--- config.mk ---
export PLATFORM = asap7
export DESIGN_NAME = dec6_rr_arbiter_flat
export DESIGN_NICKNAME = d
export VERILOG_FILES = /design/src/rtl/dec6_rr_arbiter_if.sv /design/src/rtl/dec6_rr_arbiter.sv /design/src/flat_wrapper.sv
export SDC_FILE = /design/constraint.sdc
export NUM_CORES = 1
export LEC_CHECK = 0
export BUFFER_PORTS_ARGS = -buffer_cell BUFx2_ASAP7_75t_R
export CAP_MARGIN = 20
export CORE_MARGIN = 3
export CORE_UTILIZATION = 55
export CORNER = TC
export DETAILED_ROUTE_END_ITERATION = 12
export PLACE_DENSITY = 0.78
export SLEW_MARGIN = 20
export SYNTH_ARGS = -nofsm -noshare
export SYNTH_HDL_FRONTEND = slang
export SYNTH_SLANG_ARGS = --single-unit
--- constraint.sdc ---
# times in ps, capacitances in fF
create_clock -name clk -period 740 [get_ports clk]
set_input_delay 37 -clock clk [delete_from_list [all_inputs] [get_ports clk]]
set_output_delay 37 -clock clk [all_outputs]
set_load 2 [all_outputs]
--- src/rtl/dec6_rr_arbiter_if.sv ---
// Request/grant bundle between six requesters and the round-robin arbiter.
//
// Handshake: a requester asks by holding its req bit high and keeps it high
// for as long as it wants ownership. A grant is valid only while gnt_en=1.
// gnt and gnt_idx name the owner. The owner gives the grant back by dropping
// its req bit, and the release takes effect at the next clock edge. The
// arbiter may also revoke the grant on its own; it flags that with a one-cycle
// timeout pulse in the first cycle that has gnt_en=0. gnt_idx holds its last
// value while gnt_en=0, so it must always be qualified with gnt_en.
interface dec6_rr_arbiter_if;
  logic [5:0] req;
  logic       gnt_en;
  logic [2:0] gnt_idx;
  logic [5:0] gnt;
  logic       busy;
  logic       timeout;

  // Arbiter side: samples requests, drives the grant path.
  modport master (
    input  req,
    output gnt_en,
    output gnt_idx,
    output gnt,
    output busy,
    output timeout
  );

  // Requester side: drives requests, observes the grant path.
  modport slave (
    output req,
    input  gnt_en,
    input  gnt_idx,
    input  gnt,
    input  busy,
    input  timeout
  );
endinterface

--- src/rtl/dec6_rr_arbiter.sv ---
// Round-robin arbiter for six requesters with a bounded grant tenure.
// It drives an index/enable pair for a 3-to-6 decoder and also the
// pre-decoded one-hot grant. Every output is registered. There is always one
// dead cycle between grants, and re-arbitration happens only in IDLE.
module dec6_rr_arbiter #(
  parameter int MAX_HOLD = 8
) (
  input  logic              clk,
  input  logic              rst,
  dec6_rr_arbiter_if.master bus,
  output logic              o_dbg_state,
  output logic [2:0]        o_dbg_ptr
);

  // Hold counter width. It is at least 1 bit, including the unlimited case
  // (MAX_HOLD=0).
  localparam int HW = (MAX_HOLD < 1) ? 1 : $clog2(MAX_HOLD + 1);
  localparam logic [HW-1:0] HOLD_LAST = (MAX_HOLD == 0) ? '0 : HW'(MAX_HOLD - 1);

  typedef enum logic {
    S_IDLE  = 1'b0,
    S_GRANT = 1'b1
  } state_t;

  state_t          r_state;
  logic [2:0]      r_ptr;
  logic [HW-1:0]   r_hold_cnt;
  logic            r_gnt_en;
  logic [2:0]      r_gnt_idx;
  logic [5:0]      r_gnt;
  logic            r_timeout;

  logic            w_found;
  logic [2:0]      w_sel_idx;
  logic            w_own_req;
  logic            w_at_limit;
  logic [2:0]      w_next_ptr;

  // Circular priority search: the first request at r_ptr, r_ptr+1, ... mod 6.
  always_comb begin
    logic [3:0] v_cand;
    w_found   = 1'b0;
    w_sel_idx = 3'd0;
    v_cand    = 4'd0;
    for (int k = 0; k < 6; k++) begin
      v_cand = {1'b0, r_ptr} + 4'(k);
      if (v_cand >= 4'd6) begin
        v_cand = v_cand - 4'd6;
      end
      if (!w_found && bus.req[v_cand[2:0]]) begin
        w_found   = 1'b1;
        w_sel_idx = v_cand[2:0];
      end
    end
  end

  // In GRANT, r_gnt is the owner's one-hot code, so masking req with it
  // gives the owner's own request line.
  assign w_own_req  = |(bus.req & r_gnt);
  assign w_at_limit = (MAX_HOLD != 0) && (r_hold_cnt == HOLD_LAST);
  assign w_next_ptr = (r_gnt_idx == 3'd5) ? 3'd0 : r_gnt_idx + 3'd1;

  // Arbitration FSM. All outputs are registered alongside the state.
  always_ff @(posedge clk) begin
    if (rst) begin
      r_state    <= S_IDLE;
      r_ptr      <= 3'd0;
      r_hold_cnt <= '0;
      r_gnt_en   <= 1'b0;
      r_gnt_idx  <= 3'd0;
      r_gnt      <= 6'b000000;
      r_timeout  <= 1'b0;
    end else begin
      r_timeout <= 1'b0;
      case (r_state)
        S_IDLE: begin
          if (w_found) begin
            r_state    <= S_GRANT;
            r_gnt_en   <= 1'b1;
            r_gnt_idx  <= w_sel_idx;
            r_gnt      <= 6'd1 << w_sel_idx;
            r_hold_cnt <= '0;
          end
        end
        S_GRANT: begin
          // A voluntary release always wins over a revoke that is due on
          // the same edge. timeout fires only if the owner still wants the grant.
          if (!w_own_req || w_at_limit) begin
            r_state   <= S_IDLE;
            r_gnt_en  <= 1'b0;
            r_gnt     <= 6'b000000;
            r_ptr     <= w_next_ptr;
            r_timeout <= w_own_req;
          end else begin
            r_hold_cnt <= r_hold_cnt + HW'(1);
          end
        end
        default: begin
          r_state <= S_IDLE;
        end
      endcase
    end
  end

  assign bus.gnt_en  = r_gnt_en;
  assign bus.gnt_idx = r_gnt_idx;
  assign bus.gnt     = r_gnt;
  assign bus.busy    = r_gnt_en;
  assign bus.timeout = r_timeout;

  assign o_dbg_state = r_state;
  assign o_dbg_ptr   = r_ptr;

endmodule
--- src/flat_wrapper.sv ---
// flat-port wrapper written by rule: the top's interface ports become plain ports
module dec6_rr_arbiter_flat 
#(
  parameter int MAX_HOLD = 8
)
  (clk, rst, o_dbg_state, o_dbg_ptr, bus_req, bus_gnt_en, bus_gnt_idx, bus_gnt, bus_busy, bus_timeout);
  dec6_rr_arbiter_if bus_i ();
  input  logic clk;
  input  logic rst;
  output logic o_dbg_state;
  output logic [2:0] o_dbg_ptr;
  input wire logic [$bits(bus_i.req)-1:0] bus_req;
  output wire logic [$bits(bus_i.gnt_en)-1:0] bus_gnt_en;
  output wire logic [$bits(bus_i.gnt_idx)-1:0] bus_gnt_idx;
  output wire logic [$bits(bus_i.gnt)-1:0] bus_gnt;
  output wire logic [$bits(bus_i.busy)-1:0] bus_busy;
  output wire logic [$bits(bus_i.timeout)-1:0] bus_timeout;
  assign bus_i.req = bus_req;
  assign bus_gnt_en = bus_i.gnt_en;
  assign bus_gnt_idx = bus_i.gnt_idx;
  assign bus_gnt = bus_i.gnt;
  assign bus_busy = bus_i.busy;
  assign bus_timeout = bus_i.timeout;
  dec6_rr_arbiter #(.MAX_HOLD(MAX_HOLD)) u_core (.clk(clk), .rst(rst), .bus(bus_i), .o_dbg_state(o_dbg_state), .o_dbg_ptr(o_dbg_ptr));
endmodule
# Word level (Yosys, flattened, before mapping)
# Index checks and enable logic that the tools add are counted.
# W data, S select, Z words.
# totals
regBits	19
in_bits	8
output_inout_bits	16
wordCells	102
# classes
addsub	13
magnitude_cmp	12
n_eq_ne	5
shift	1
n_mux	43
n_bitwise	3
n_reduce_logical	18
# ops
operator	n
$mux W3	13
$lt A3 B4 Y1 const B	6
$ge A4 B3 Y1 const B	5
$bmux W1 S3	6
$sub A3 B3 Y3 const B	6
$mux W1	16
$mux W6	2
$pmux W6 S2	1
$add A3 B2 Y4 const B	2
$add A3 B3 Y4 const B	2
$mux W4	2
$pmux W4 S2	1
$reduce_and A2 Y1	4
$and A6 B6 Y6	1
$logic_not A1 Y1	6
$reduce_or A6 Y1	1
$shl A1 B3 Y6 const A	1
$logic_and A1 B1 Y1	5
$add A3 B1 Y4 const B	1
$add A4 B1 Y4 const B	1
$eq A4 B3 Y1 const B	1
$ne A2 B2 Y1 const B	2
$pmux W1 S2	2
$add A3 B1 Y3 const B	1
other kinds (6)	7

# Logic depth before layout (Yosys ltp)
# Gate-level depths: netlist (run 1).
# depth
word_depth	23
ltp_mapped	11
ltp_nobuf	8

# Worst setup path before layout (run 1)
# OpenSTA, ideal clock, no wires.
# synth_path
path_type	register to register
from	reg u_core.r_ptr[0] (netlist: u_core.o_dbg_ptr[0])
to	reg u_core.r_hold_cnt[3]
setup_time_ps	21.3
arrival_ps	315.3
t_required_ps	718.7
setup_slack_ps	403.4
stages_incl_launch_ff	11
path_buffers	2
synth_period_minus_slack_ps	336.6
cell_sequence	DFFHQNx1 > BUFx12f > XNOR2x1 > NAND2x2 > AND4x1 > OA31x2 > AND3x4 > AO21x2 > BUFx6f > AOI22x1 > NOR3x1
# synth_between
elab_chain_cells	22
word_cells_on_any_way	53
classes_between	add/sub (11); order compare (6); eq/ne (1); mux (24); reduce/logical (11)
# synth_lines
element	line_no	source
from (decl)	dec6_rr_arbiter.sv:26	logic [2:0] r_ptr;
from (signal assigned)	dec6_rr_arbiter.sv:92	r_ptr <= w_next_ptr;
parallel branches: the longest is 19 deep, another holds $add A3 B1 Y4	-	
$mux W1 *	dec6_rr_arbiter.sv:50	if (!w_found && bus.req[v_cand[2:0]]) begin
$ne A2 B1 Y1 (no source line) *	-	
$reduce_and A2 Y1 (no source line) *	-	
to (signal assigned)	dec6_rr_arbiter.sv:95	r_hold_cnt <= r_hold_cnt + HW'(1);
to (decl)	dec6_rr_arbiter.sv:27	logic [HW-1:0] r_hold_cnt;
# Every way passes the cells marked *. The select of a mux whose other input is x is not followed.
# A chain may end at the register's enable or synchronous reset.

# Worst setup path after layout (run 1)
# layout_path
from	reg u_core.r_ptr[0] (netlist: u_core.o_dbg_ptr[0])
to	reg u_core.r_gnt[5] (netlist: u_core.bus.gnt[5])
# layout_between
elab_chain_cells	23
word_cells_on_any_way	62
classes_between	add/sub (11); order compare (6); eq/ne (1); shift (1); mux (32); reduce/logical (11)
# layout_lines
element	line_no	source
parallel branches: the longest is 23 deep, another holds $add A3 B1 Y4	-	
to (signal assigned)	dec6_rr_arbiter.sv:81	r_gnt <= 6'd1 << w_sel_idx;
to (decl)	dec6_rr_arbiter.sv:30	logic [5:0] r_gnt;
# Parallel ways; which one is timed is not known. The select of a mux whose other input is x is not followed.

==> results.json, run 1 <==
{
  "ys_warn_count": 1,
  "die_area_um2": 159,
  "synth.most_common_cell": "DFFHQNx1",
  "r2r-start": "u_core.o_dbg_ptr[0]$_SDFFE_PP0P_",
  "drcViolationCount": 0,
  "synth.cell_area_um2": 24.0,
  "start_util_pct": 59.2,
  "ys_seq_area_share_pct": 23.1,
  "switching_share_pct": 48.0,
  "synth_nets": 201,
  "drive_above_1_share_pct": 35.2,
  "path_clk_slew_ps": 32,
  "vias": 1929,
  "min_path_cells": 2,
  "clockRootBuffer": "BUFx2",
  "cts-resized-gates": 0,
  "cts-buffers-inserted": 3,
  "track_usage_pct": 3.87,
  "crit_cells": 8,
  "worstRegToRegCells": 8,
  "htree_levels": 1,
  "cts_tree": "built",
  "ant_nets": 0,
  "finalSetupTns_ps": 0,
  "hp-class": "in2reg",
  "synth_top_area_cell": "DFFHQNx1",
  "netlist.area_leader.share_pct": 23.1,
  "drv_cap": 0,
  "cts_setup_buffers": 0,
  "worstPathArrival_ps": 472,
  "maxSlewHeadroom_pct": 41.4,
  "endpoint_kind": "flop",
  "status": "complete, no violations",
  "power_w": 0.000244,
  "ys.flop_type": "DFFHQNx1",
  "hold_start": "rst",
  "ir_drop_uv": 3040,
  "wl_per_cell_um": 2.06,
  "p_per_area_nw_per_um2": 9480,
  "ys_async_sr_fraction_pct": 0,
  "worstSetupStartpointType": "flop",
  "pwr-share-seq_pct": 25.0,
  "die_y_um": 12.6,
  "hpwl_um": 417,
  "power.leakage_nw": 20.5,
  "synth_cells": 193,
  "viasPerCell": 7.54,
  "path_max_fanout": 19,
  "synth_common_cells": "DFFHQNx1, INVx1, NAND2x1, AND2x2",
  "cpMaxStageDelayCell": "DFFHQNx1",
  "hold_path_end": "u_core.o_dbg_ptr[2]$_SDFFE_PP0P_",
  "setup.worst_path.class": "reg2reg",
  "critical_path_buf_inv_count": 0,
  "rsz0062_at_grt": "false",
  "ys_types": 39,
  "p_int_w": 0.000127,
  "hold_violations": 0,
  "wl_um": 527,
  "postSynthAreaPerCell_um2": 0.124,
  "num_io_pins": 24,
  "yosys_register_bits": 19,
  "setup_viol": 0,
  "drt-pass1-iter-count": 4,
  "overflow": 0,
  "worstPathRequired_ps": 774,
  "pwr-share-clk_pct": 6.0,
  "clockBufferDepth": 2,
  "place_congestion": 0.552,
  "reg2reg_slack_ps": 303,
  "rows": 23,
  "skew_ps": 3.45,
  "antennaDiodeCount": 0,
  "area_delta_synth_final_pct": 6.98,
  "nNetsFinal": 219,
  "ctsHoldBuffers": 0,
  "port_buffers": 23,
  "fmax_ghz": 2.29,
  "crit_path_max_incr_delay_ps": 136,
  "core_area_um2": 40.6,
  "combinationalPowerShare_pct": 69.0,
  "p_sw_w": 0.000117,
  "min_period_ps": 437,
  "grt_pass1_vias": 1686,
  "fin_crit_sh_pct": 59.1,
  "synth_area_leaders": "DFFHQNx1, NAND2x1, AO32x1",
  "die_x_um": 12.6,
  "drt_iter0_drc": 61,
  "finalMaxSlewViolations": 0,
  "path_cells": "NOR2x1, OA21x2, OR4x1, OAI21x1, AND3x4, AOI221x1, AOI21x1, AO32x1",
  "tightest_slew_ps": 187,
  "grt_max_degree": 20,
  "clock_latency_ps": 46,
  "cts.sinks": 19,
  "grt_pass1_wl_um": 829,
  "critical-path-top-delay-family": "compound AO/OA/AOI/OAI gates",
  "rr_endpoint": "u_core.bus.gnt[5]$_SDFFE_PP0P_"
}
[layout by cell type (no fill, tap or decap), drive strengths merged, types with 2 or more instances in the layout]
master  synthesis  final
AND4            5      5
BUF            10     27
NOR2           10     10
AND2           13     13
XNOR2           4      4
OA211          10     10
AO32           10     10
AND3           11     11
OAI21           5      5
NAND2          16     16
OR4             2      2
AOI22           2      2
INV            21     21
AO22            3      3
AO221           4      4
AOI21           9      9
DFFHQN         19     19
AOI221          3      3
AO21            9      9
OR3             7      7
OA21            7      7
OR2             5      5
AOI211          3      3
[stage by stage]
step	hold WS, ps	std cells	area [um2]	worst slack (ps)	util (%)
after floorplan	52.0	193	24.0	403	-
after global placement	53.1	252	25.4	315	62.6
after detailed placement	54.2	252	25.4	308	62.6
after CTS	10.5	256	25.7	306	63.3
after global routing	9.04	256	25.7	291	63.3
final	10.7	256	25.7	303	63.3
[layer usage]
layer | vias to the layer above | GRT usage, % | routed length [um]
M3 | 171 | 7.14 | 236
M1 | 740 | - | -
M2 | 998 | 8.87 | 196
M5 | 2 | 0.598 | 10
M6 | 0 | 0 | 0
M7 | - | 0 | 0
M4 | 18 | 2.16 | 84
[how the worst max path moves through the flow]
stage / start / endpoint / slack (ps)
after floorplan: u_core.o_dbg_ptr[0]$_SDFFE_PP0P_ / u_core.r_hold_cnt[3]$_SDFFE_PP0P_ / 403
after global placement: u_core.o_dbg_ptr[0]$_SDFFE_PP0P_ / u_core.bus.gnt_idx[0]$_SDFFE_PP0P_ / 315
after detailed placement: u_core.o_dbg_ptr[0]$_SDFFE_PP0P_ / u_core.r_hold_cnt[0]$_SDFFE_PP0P_ / 308
after CTS: u_core.o_dbg_ptr[0]$_SDFFE_PP0P_ / u_core.bus.gnt[5]$_SDFFE_PP0P_ / 306
after global routing: u_core.o_dbg_ptr[0]$_SDFFE_PP0P_ / u_core.r_hold_cnt[3]$_SDFFE_PP0P_ / 291
final: u_core.o_dbg_ptr[0]$_SDFFE_PP0P_ / u_core.bus.gnt[5]$_SDFFE_PP0P_ / 303
[flip-flops by register name, indices dropped and copies added, names as in the netlist]
register / count
u_core.o_dbg_ptr: 3
u_core.bus.gnt: 6
u_core.o_dbg_state: 1
u_core.bus.gnt_idx: 3
u_core.r_hold_cnt: 4
u_core.bus.timeout: 1
u_core.bus.busy: 1
[power groups by stage]
stage,sequential [W],combinational [W],clock [W]
after global routing,0.0000619,0.000175,0.0000159
final,0.0000610,0.000168,0.0000146
after global placement,0.0000621,0.000166,0
after detailed placement,0.0000623,0.000167,0
after floorplan,0.0000518,0.000166,0
after CTS,0.0000609,0.000167,0.0000146
[final cells by class]
cell class / count / area, um2
fill: 212 / 14.9
multi-input combinational: 143 / 15.8
tap: 46 / 1.34
timing repair buffer: 23 / 1.68
sequential: 19 / 5.54
clock buffer: 4 / 0.292
inverter: 21 / 1.04
[worst reg2reg max path: cells and delay by family, from the launching register on]
| family | cells | stage delay, ps |
|---|---|---|
| compound gates | 5 | 156 |
| flops | 1 | 136 |
| simple gates | 3 | 134 |
[cell families (layout without fill, tap and decap cells)]
group | after synthesis | in the layout | synth area share, %
AOI/OAI and AO/OA | 67 | 67 | 34.7
buffers and inverters | 31 | 48 | 11.1
xor gates and xnor gates | 4 | 4 | 2.73
DFF | 19 | 19 | 23.1
and+or+nand+nor | 72 | 72 | 28.4
No activity file was read; power rests on OpenSTA's default activity.
==> inputs of run 2 (changes only) <==
Settings changed: ABC_AREA from default to 1.
Clock period 740 ps to 410 ps, I/O delays scaled along.
==> run 2 against run 1 <==
Effect of this change: sequential share of layout area decreased by 2.7 points; wire length shrank 10%; core utilization is 4.5 points higher; die area grew 2.3%; first-iteration DRC count shrank 30%.
==> results.json, run 2 <==
{
  "status": "complete, no violations",
  "path_max_fanout": 6,
  "grtUsagem4_pct": 1.67,
  "layout_common_cells": "INVx1, NAND2x1, BUFx2",
  "use_m2_pct": 8.07,
  "ys_seq_area_share_pct": 22.1,
  "viasPerCell": 5.92,
  "num_io_pins": 24,
  "setup.worst_path.class": "reg2reg",
  "utilization_pct": 67.8,
  "ys_async_sr_fraction_pct": 0,
  "dp_slack_ps": 17.2,
  "hp-class": "in2reg",
  "worstPathArrival_ps": 424,
  "ant_nets": 0,
  "die_area_um2": 163,
  "largest_reg_flops": 6,
  "die_y_um": 12.8,
  "critical-path-top-delay-family": "simple AND/OR/NAND/NOR gates",
  "finalMaxSlewViolations": 0,
  "p_per_area_nw_per_um2": 15700,
  "start_util_pct": 57.9,
  "power_w": 0.000463,
  "yosys_register_bits": 19,
  "synth_cells": 214,
  "hpwl_um": 394,
  "nNetsFinal": 262,
  "endpoint_kind": "flop",
  "netlist.area_leader.share_pct": 22.1,
  "synth_top_area_cell": "DFFHQNx1",
  "ir_drop_uv": 3650,
  "rows": 24,
  "place_congestion": 0.503,
  "synth_area_leaders": "DFFHQNx1, NAND2x1, OAI21x1",
  "endpoint": "u_core.bus.gnt[0]$_SDFFE_PP0P_",
  "area_delta_synth_final_pct": 17.2,
  "drive_above_1_share_pct": 34.0,
  "synth.cell_area_um2": 25.1,
  "clockBufferDepth": 2,
  "synth_nets": 222,
  "fmax_ghz": 2.55,
  "drv_cap": 0,
  "ys_types": 36,
  "cts.sinks": 19,
  "path_cells": "BUFx3, INVx8, NOR2x2, NOR2x2, AOI22x1, NAND2x2, NOR3x2, NAND3x2, OAI21x1, INVx2, NOR2x2, NAND2x1, AOI21x1",
  "crit_path_frequent_cell": "NOR2x2",
  "min_period_ps": 391,
  "wl_per_cell_um": 1.57,
  "setup_slack_ps": 18.5,
  "skew_ps": 5.00,
  "drcViolationCount": 0,
  "worstSetupStartpointType": "flop",
  "synth.most_common_cell": "INVx1",
  "rr_endpoint": "u_core.bus.gnt[0]$_SDFFE_PP0P_",
  "crit_start": "u_core.o_dbg_ptr[2]$_SDFFE_PP0P_",
  "cts-buffers-inserted": 3,
  "hold_violations": 0,
  "critical_path_buf_inv_count": 3,
  "core_area_um2": 43.4,
  "drt-pass1-iter-count": 3,
  "worstRegToRegCells": 13,
  "ys.flop_type": "DFFHQNx1",
  "r2r-start": "u_core.o_dbg_ptr[2]$_SDFFE_PP0P_",
  "grtUsagem3_pct": 6.33,
  "antennaDiodeCount": 0,
  "track_usage_pct": 3.53,
  "crit_cells": 13,
  "tightest_slew_ps": 68.0,
  "grt_pass1_wl_um": 759,
  "port_buffers": 23,
  "synthXorXnorAreaFrac_pct": 0.639,
  "grt.busiest_layer": "M2",
  "overflow": 0,
  "hold_slack_ps": 15.6,
  "synth_common_cells": "INVx1, NAND2x1, DFFHQNx1, NOR2x1, OAI21x1",
  "vias": 1781,
  "maxSlewHeadroom_pct": 78.8,
  "clockRootBuffer": "BUFx2",
  "grt_pass1_vias": 1652,
  "cts_tree": "built",
  "die_x_um": 12.8,
  "reg2reg_slack_ps": 19,
  "finalSetupTns_ps": 0,
  "wl_um": 474,
  "path_clk_slew_ps": 35,
  "synth_compound_area_share_pct": 25.6,
  "yosys.area_share.simple_pct": 39.3,
  "clock_latency_ps": 48,
  "drt_iter0_drc": 43,
  "grt_max_degree": 17,
  "ys_warn_count": 1,
  "synthAdderAreaFrac_pct": 0,
  "setup_viol": 0,
  "htree_levels": 1,
  "crit_path_max_incr_delay_ps": 56,
  "fin_crit_sh_pct": 95.5,
  "final_common_cell": "INVx1",
  "power.leakage_nw": 25.7,
  "worstPathRequired_ps": 442,
  "synth_comb_area_leader": "simple AND/OR/NAND/NOR gates",
  "cpMaxStageDelayCell": "DFFHQNx1",
  "postSynthAreaPerCell_um2": 0.117
}
==> run 2: cell count changes after synthesis, sizes merged, moves of 5 or more <==
cell	previous run	this run
INV	21	44
NAND2	16	38
NOR2	10	23
OA211	10	0
OAI21	5	15
AO32	10	1
AND3	11	3
NAND3	0	7
AND4	5	0
OR3	7	2
==> run 2: how the worst min path moves through the flow <==
stage,slack [ps],depth (start not counted),start,endpoint
after floorplan,34,2,rst,u_core.r_hold_cnt[0]$_SDFFE_PP0P_
after global placement,54,1,u_core.r_hold_cnt[3]$_SDFFE_PP0P_,u_core.r_hold_cnt[3]$_SDFFE_PP0P_
after detailed placement,54,1,u_core.r_hold_cnt[3]$_SDFFE_PP0P_,u_core.r_hold_cnt[3]$_SDFFE_PP0P_
after CTS,15,3,rst,u_core.bus.gnt[1]$_SDFFE_PP0P_
after global routing,15,3,rst,u_core.bus.gnt[1]$_SDFFE_PP0P_
final,16,3,rst,u_core.bus.gnt[1]$_SDFFE_PP0P_
==> run 2: what timing repair did <==
action,CTS,global route
setup buffers,0,14
setup endpoints to repair,0,5
gates resized for setup,0,0
hold endpoints to repair,1,0
hold buffers,1,0
==> run 2: cells by family (layout without fill, tap and decap cells) <==
logic type / count (synthesis) / after routing
AO/OA/AOI/OAI: 52 / 52
AND/OR/NAND/NOR: 92 / 92
XOR/XNOR: 1 / 1
flip-flops: 19 / 19
buffers and inverters: 50 / 89
==> run 2: through the flow <==
step | instance area, um2 | std cells
4_1_cts | 28.1 | 287
3_5_place_dp | 27.6 | 282
6_report | 29.4 | 301
3_3_place_gp | 27.6 | 282
2_1_floorplan | 25.1 | 214
5_1_grt | 29.4 | 301
==> run 2: power breakdown <==
| group | internal, W | switching (W) |
|---|---|---|
| Sequential | 0.0000792 | 0.00000700 |
| Combinational | 0.000130 | 0.000212 |
| Clock | 0.0000178 | 0.0000176 |
==> run 2: area by class of cell <==
type	count	area, um2
timing repair buffer	41	3.47
tap	48	1.40
sequential	19	5.54
clock buffer	4	0.423
inverter	44	2.17
multi-input combinational	145	16.4
fill	234	14.0
==> run 2: layer usage <==
layer  wire, um  vias up
M2          195      967
M4           48       10
M5           13        0
M3          216       48
M7            0        -
M1            -      756
M6            0        0
==> run 2: tightest hold or removal path, delay by kind of cell <==
family | cells | cell delay (ps)
compound gates | 1 | 13
buf+inv | 2 | 45
==> inputs of run 3 (changes only) <==
Settings changed: CORE_ASPECT_RATIO from default to 0.8, TNS_END_PERCENT from default to 10.
==> run 3 against run 2 <==
Effect of this change: sequential power about the same; count of clock-buffer cells in the layout unchanged; global-route usage decreased by 0.081 points; register-to-register slack about the same; fmax increased by 0.20%.
==> results.json, run 3 (same netlist as run 2, synthesis figures left out) <==
{
  "clockRootBuffer": "BUFx2",
  "p_per_area_nw_per_um2": 15700,
  "clockBufferDepth": 2,
  "crit_cells": 14,
  "rr_endpoint": "u_core.bus.gnt[0]$_SDFFE_PP0P_",
  "nNetsFinal": 254,
  "viasPerCell": 6.13,
  "hp-class": "in2reg",
  "setup.worst_path.class": "reg2reg",
  "drcViolationCount": 0,
  "maxSlewHeadroom_pct": 77.7,
  "antennaDiodeCount": 0,
  "fin_cells": 287,
  "finalMaxSlewViolations": 0,
  "area_delta_synth_final_pct": 13.3,
  "crit_path_max_incr_delay_ps": 55,
  "worstSetupStartpointType": "flop",
  "fmax_ghz": 2.56,
  "clock_latency_ps": 47,
  "tightest_slew_ps": 71.5,
  "place_congestion": 0.533,
  "drt-pass1-iter-count": 2,
  "hold_start": "rst",
  "wl_um": 456,
  "htree_levels": 1,
  "wl_m2_um": 204,
  "power.leakage_nw": 24.1,
  "use_m2_pct": 8.87,
  "worstPathArrival_ps": 423,
  "hpwl_um": 396,
  "skew_ps": 4.67,
  "endpoint": "u_core.bus.gnt[0]$_SDFFE_PP0P_",
  "nFillCells": 228,
  "layout_common_cells": "INVx1, NAND2x1, BUFx2",
  "grt_max_degree": 17,
  "grtUsagem4_pct": 2.28,
  "rsz0062_at_grt": "false",
  "drt_iter0_drc": 25,
  "cts-buffers-inserted": 3,
  "grt.busiest_layer": "M2",
  "num_io_pins": 24,
  "die_area_um2": 163,
  "drive_above_1_share_pct": 31.8,
  "ir_drop_uv": 4540,
  "cpMaxStageDelayCell": "DFFHQNx1",
  "largest_reg_flops": 6,
  "cts_tree": "built",
  "finalSetupTns_ps": 0,
  "place_area_um2": 27.4,
  "track_usage_pct": 3.45,
  "critical_path_buf_inv_count": 4,
  "drv_cap": 0,
  "final_common_cell": "INVx1",
  "path_clk_slew_ps": 34,
  "wl_m3_um": 179,
  "endpoint_kind": "flop",
  "grtUsagem3_pct": 5.46,
  "path_max_fanout": 6,
  "cts-resized-gates": 0,
  "hold_slack_ps": 15.5,
  "dp.cells": 276,
  "port_buffers": 23,
  "wl_m4_um": 67,
  "crit_start": "u_core.o_dbg_ptr[2]$_SDFFE_PP0P_",
  "vias": 1758,
  "critical-path-top-delay-family": "simple AND/OR/NAND/NOR gates",
  "start_util_pct": 59.0,
  "hold_violations": 0,
  "core_area_um2": 42.6,
  "worstPathRequired_ps": 442,
  "die_x_um": 13.6,
  "grt_pass1_wl_um": 752,
  "ant_nets": 0,
  "rows": 21,
  "overflow": 0,
  "min_period_ps": 391,
  "reg2reg_slack_ps": 19,
  "fin_area_um2": 28.4,
  "power_w": 0.000446,
  "die_y_um": 12.0,
  "status": "complete, no violations",
  "path_cells": "BUFx3, INVx8, AOI21x1, NOR2x1, NAND2x1, AND2x2, INVx1, AOI21x1, NAND3x2, OAI21x1, INVx2, NOR2x2, NAND2x1, AOI21x1",
  "setup_viol": 0,
  "wl_per_cell_um": 1.59,
  "cts.sinks": 19,
  "fin_crit_sh_pct": 95.3,
  "crit_path_frequent_cell": "AOI21x1",
  "r2r-start": "u_core.o_dbg_ptr[2]$_SDFFE_PP0P_",
  "grt_pass1_vias": 1628,
  "worstRegToRegCells": 14
}
run 3: cell types whose count changed in the layout (fill, tap and decap cells not counted):
cell    before  now
BUFx3       13    7
BUFx6f       4    2
run 3: tightest hold or removal path: cells and delay by family:
kind	cells	cell delay, ps
buffers and inverters	2	44
AOI/OAI and AO/OA	1	15
run 3: layer usage:
metal | vias up | share of wire [%]
M1 | 740 | -
M2 | 925 | 45
M3 | 84 | 39
M4 | 9 | 15
M5 | 0 | 1.3
M6 | 0 | 0
M7 | - | 0
run 3: what timing repair did:
item	CTS	global route
setup buffers	0	6
hold buffers	1	0
setup endpoints to repair	0	6
hold endpoints to repair	1	0
run 3: through the flow:
stage                     setup slack [ps]  utilization [%]
after floorplan                       38.6                -
after global placement                18.6             64.4
after detailed placement              15.7             64.4
after CTS                             13.7             65.6
after global routing                  1.68             66.8
final                                 19.3             66.8
run 3: worst min-delay path by stage:
| stage | to | depth (start not counted) |
|---|---|---|
| CTS | u_core.bus.gnt[1]$_SDFFE_PP0P_ | 3 |
| global placement | u_core.r_hold_cnt[3]$_SDFFE_PP0P_ | 1 |
| global route | u_core.bus.gnt_idx[2]$_SDFFE_PP0P_ | 3 |
| finish | u_core.bus.gnt_idx[2]$_SDFFE_PP0P_ | 3 |
| floorplan | u_core.r_hold_cnt[0]$_SDFFE_PP0P_ | 2 |
| detailed placement | u_core.r_hold_cnt[3]$_SDFFE_PP0P_ | 1 |
run 3: area by class of cell:
class | count | area, um2 | share of cell area (%)
Clock buffer | 4 | 0.423 | 1.49
Inverter | 44 | 2.17 | 7.64
Multi-Input combinational cell | 145 | 16.4 | 57.8
Sequential cell | 19 | 5.54 | 19.5
Tap cell | 42 | 1.22 | 4.31
Timing Repair Buffer | 33 | 2.65 | 9.33
run 3: power by group:
part           switching (W)   total, W  internal [W]
Combinational       0.000207   0.000324      0.000117
Clock              0.0000171  0.0000349     0.0000178
Sequential        0.00000715  0.0000863     0.0000792
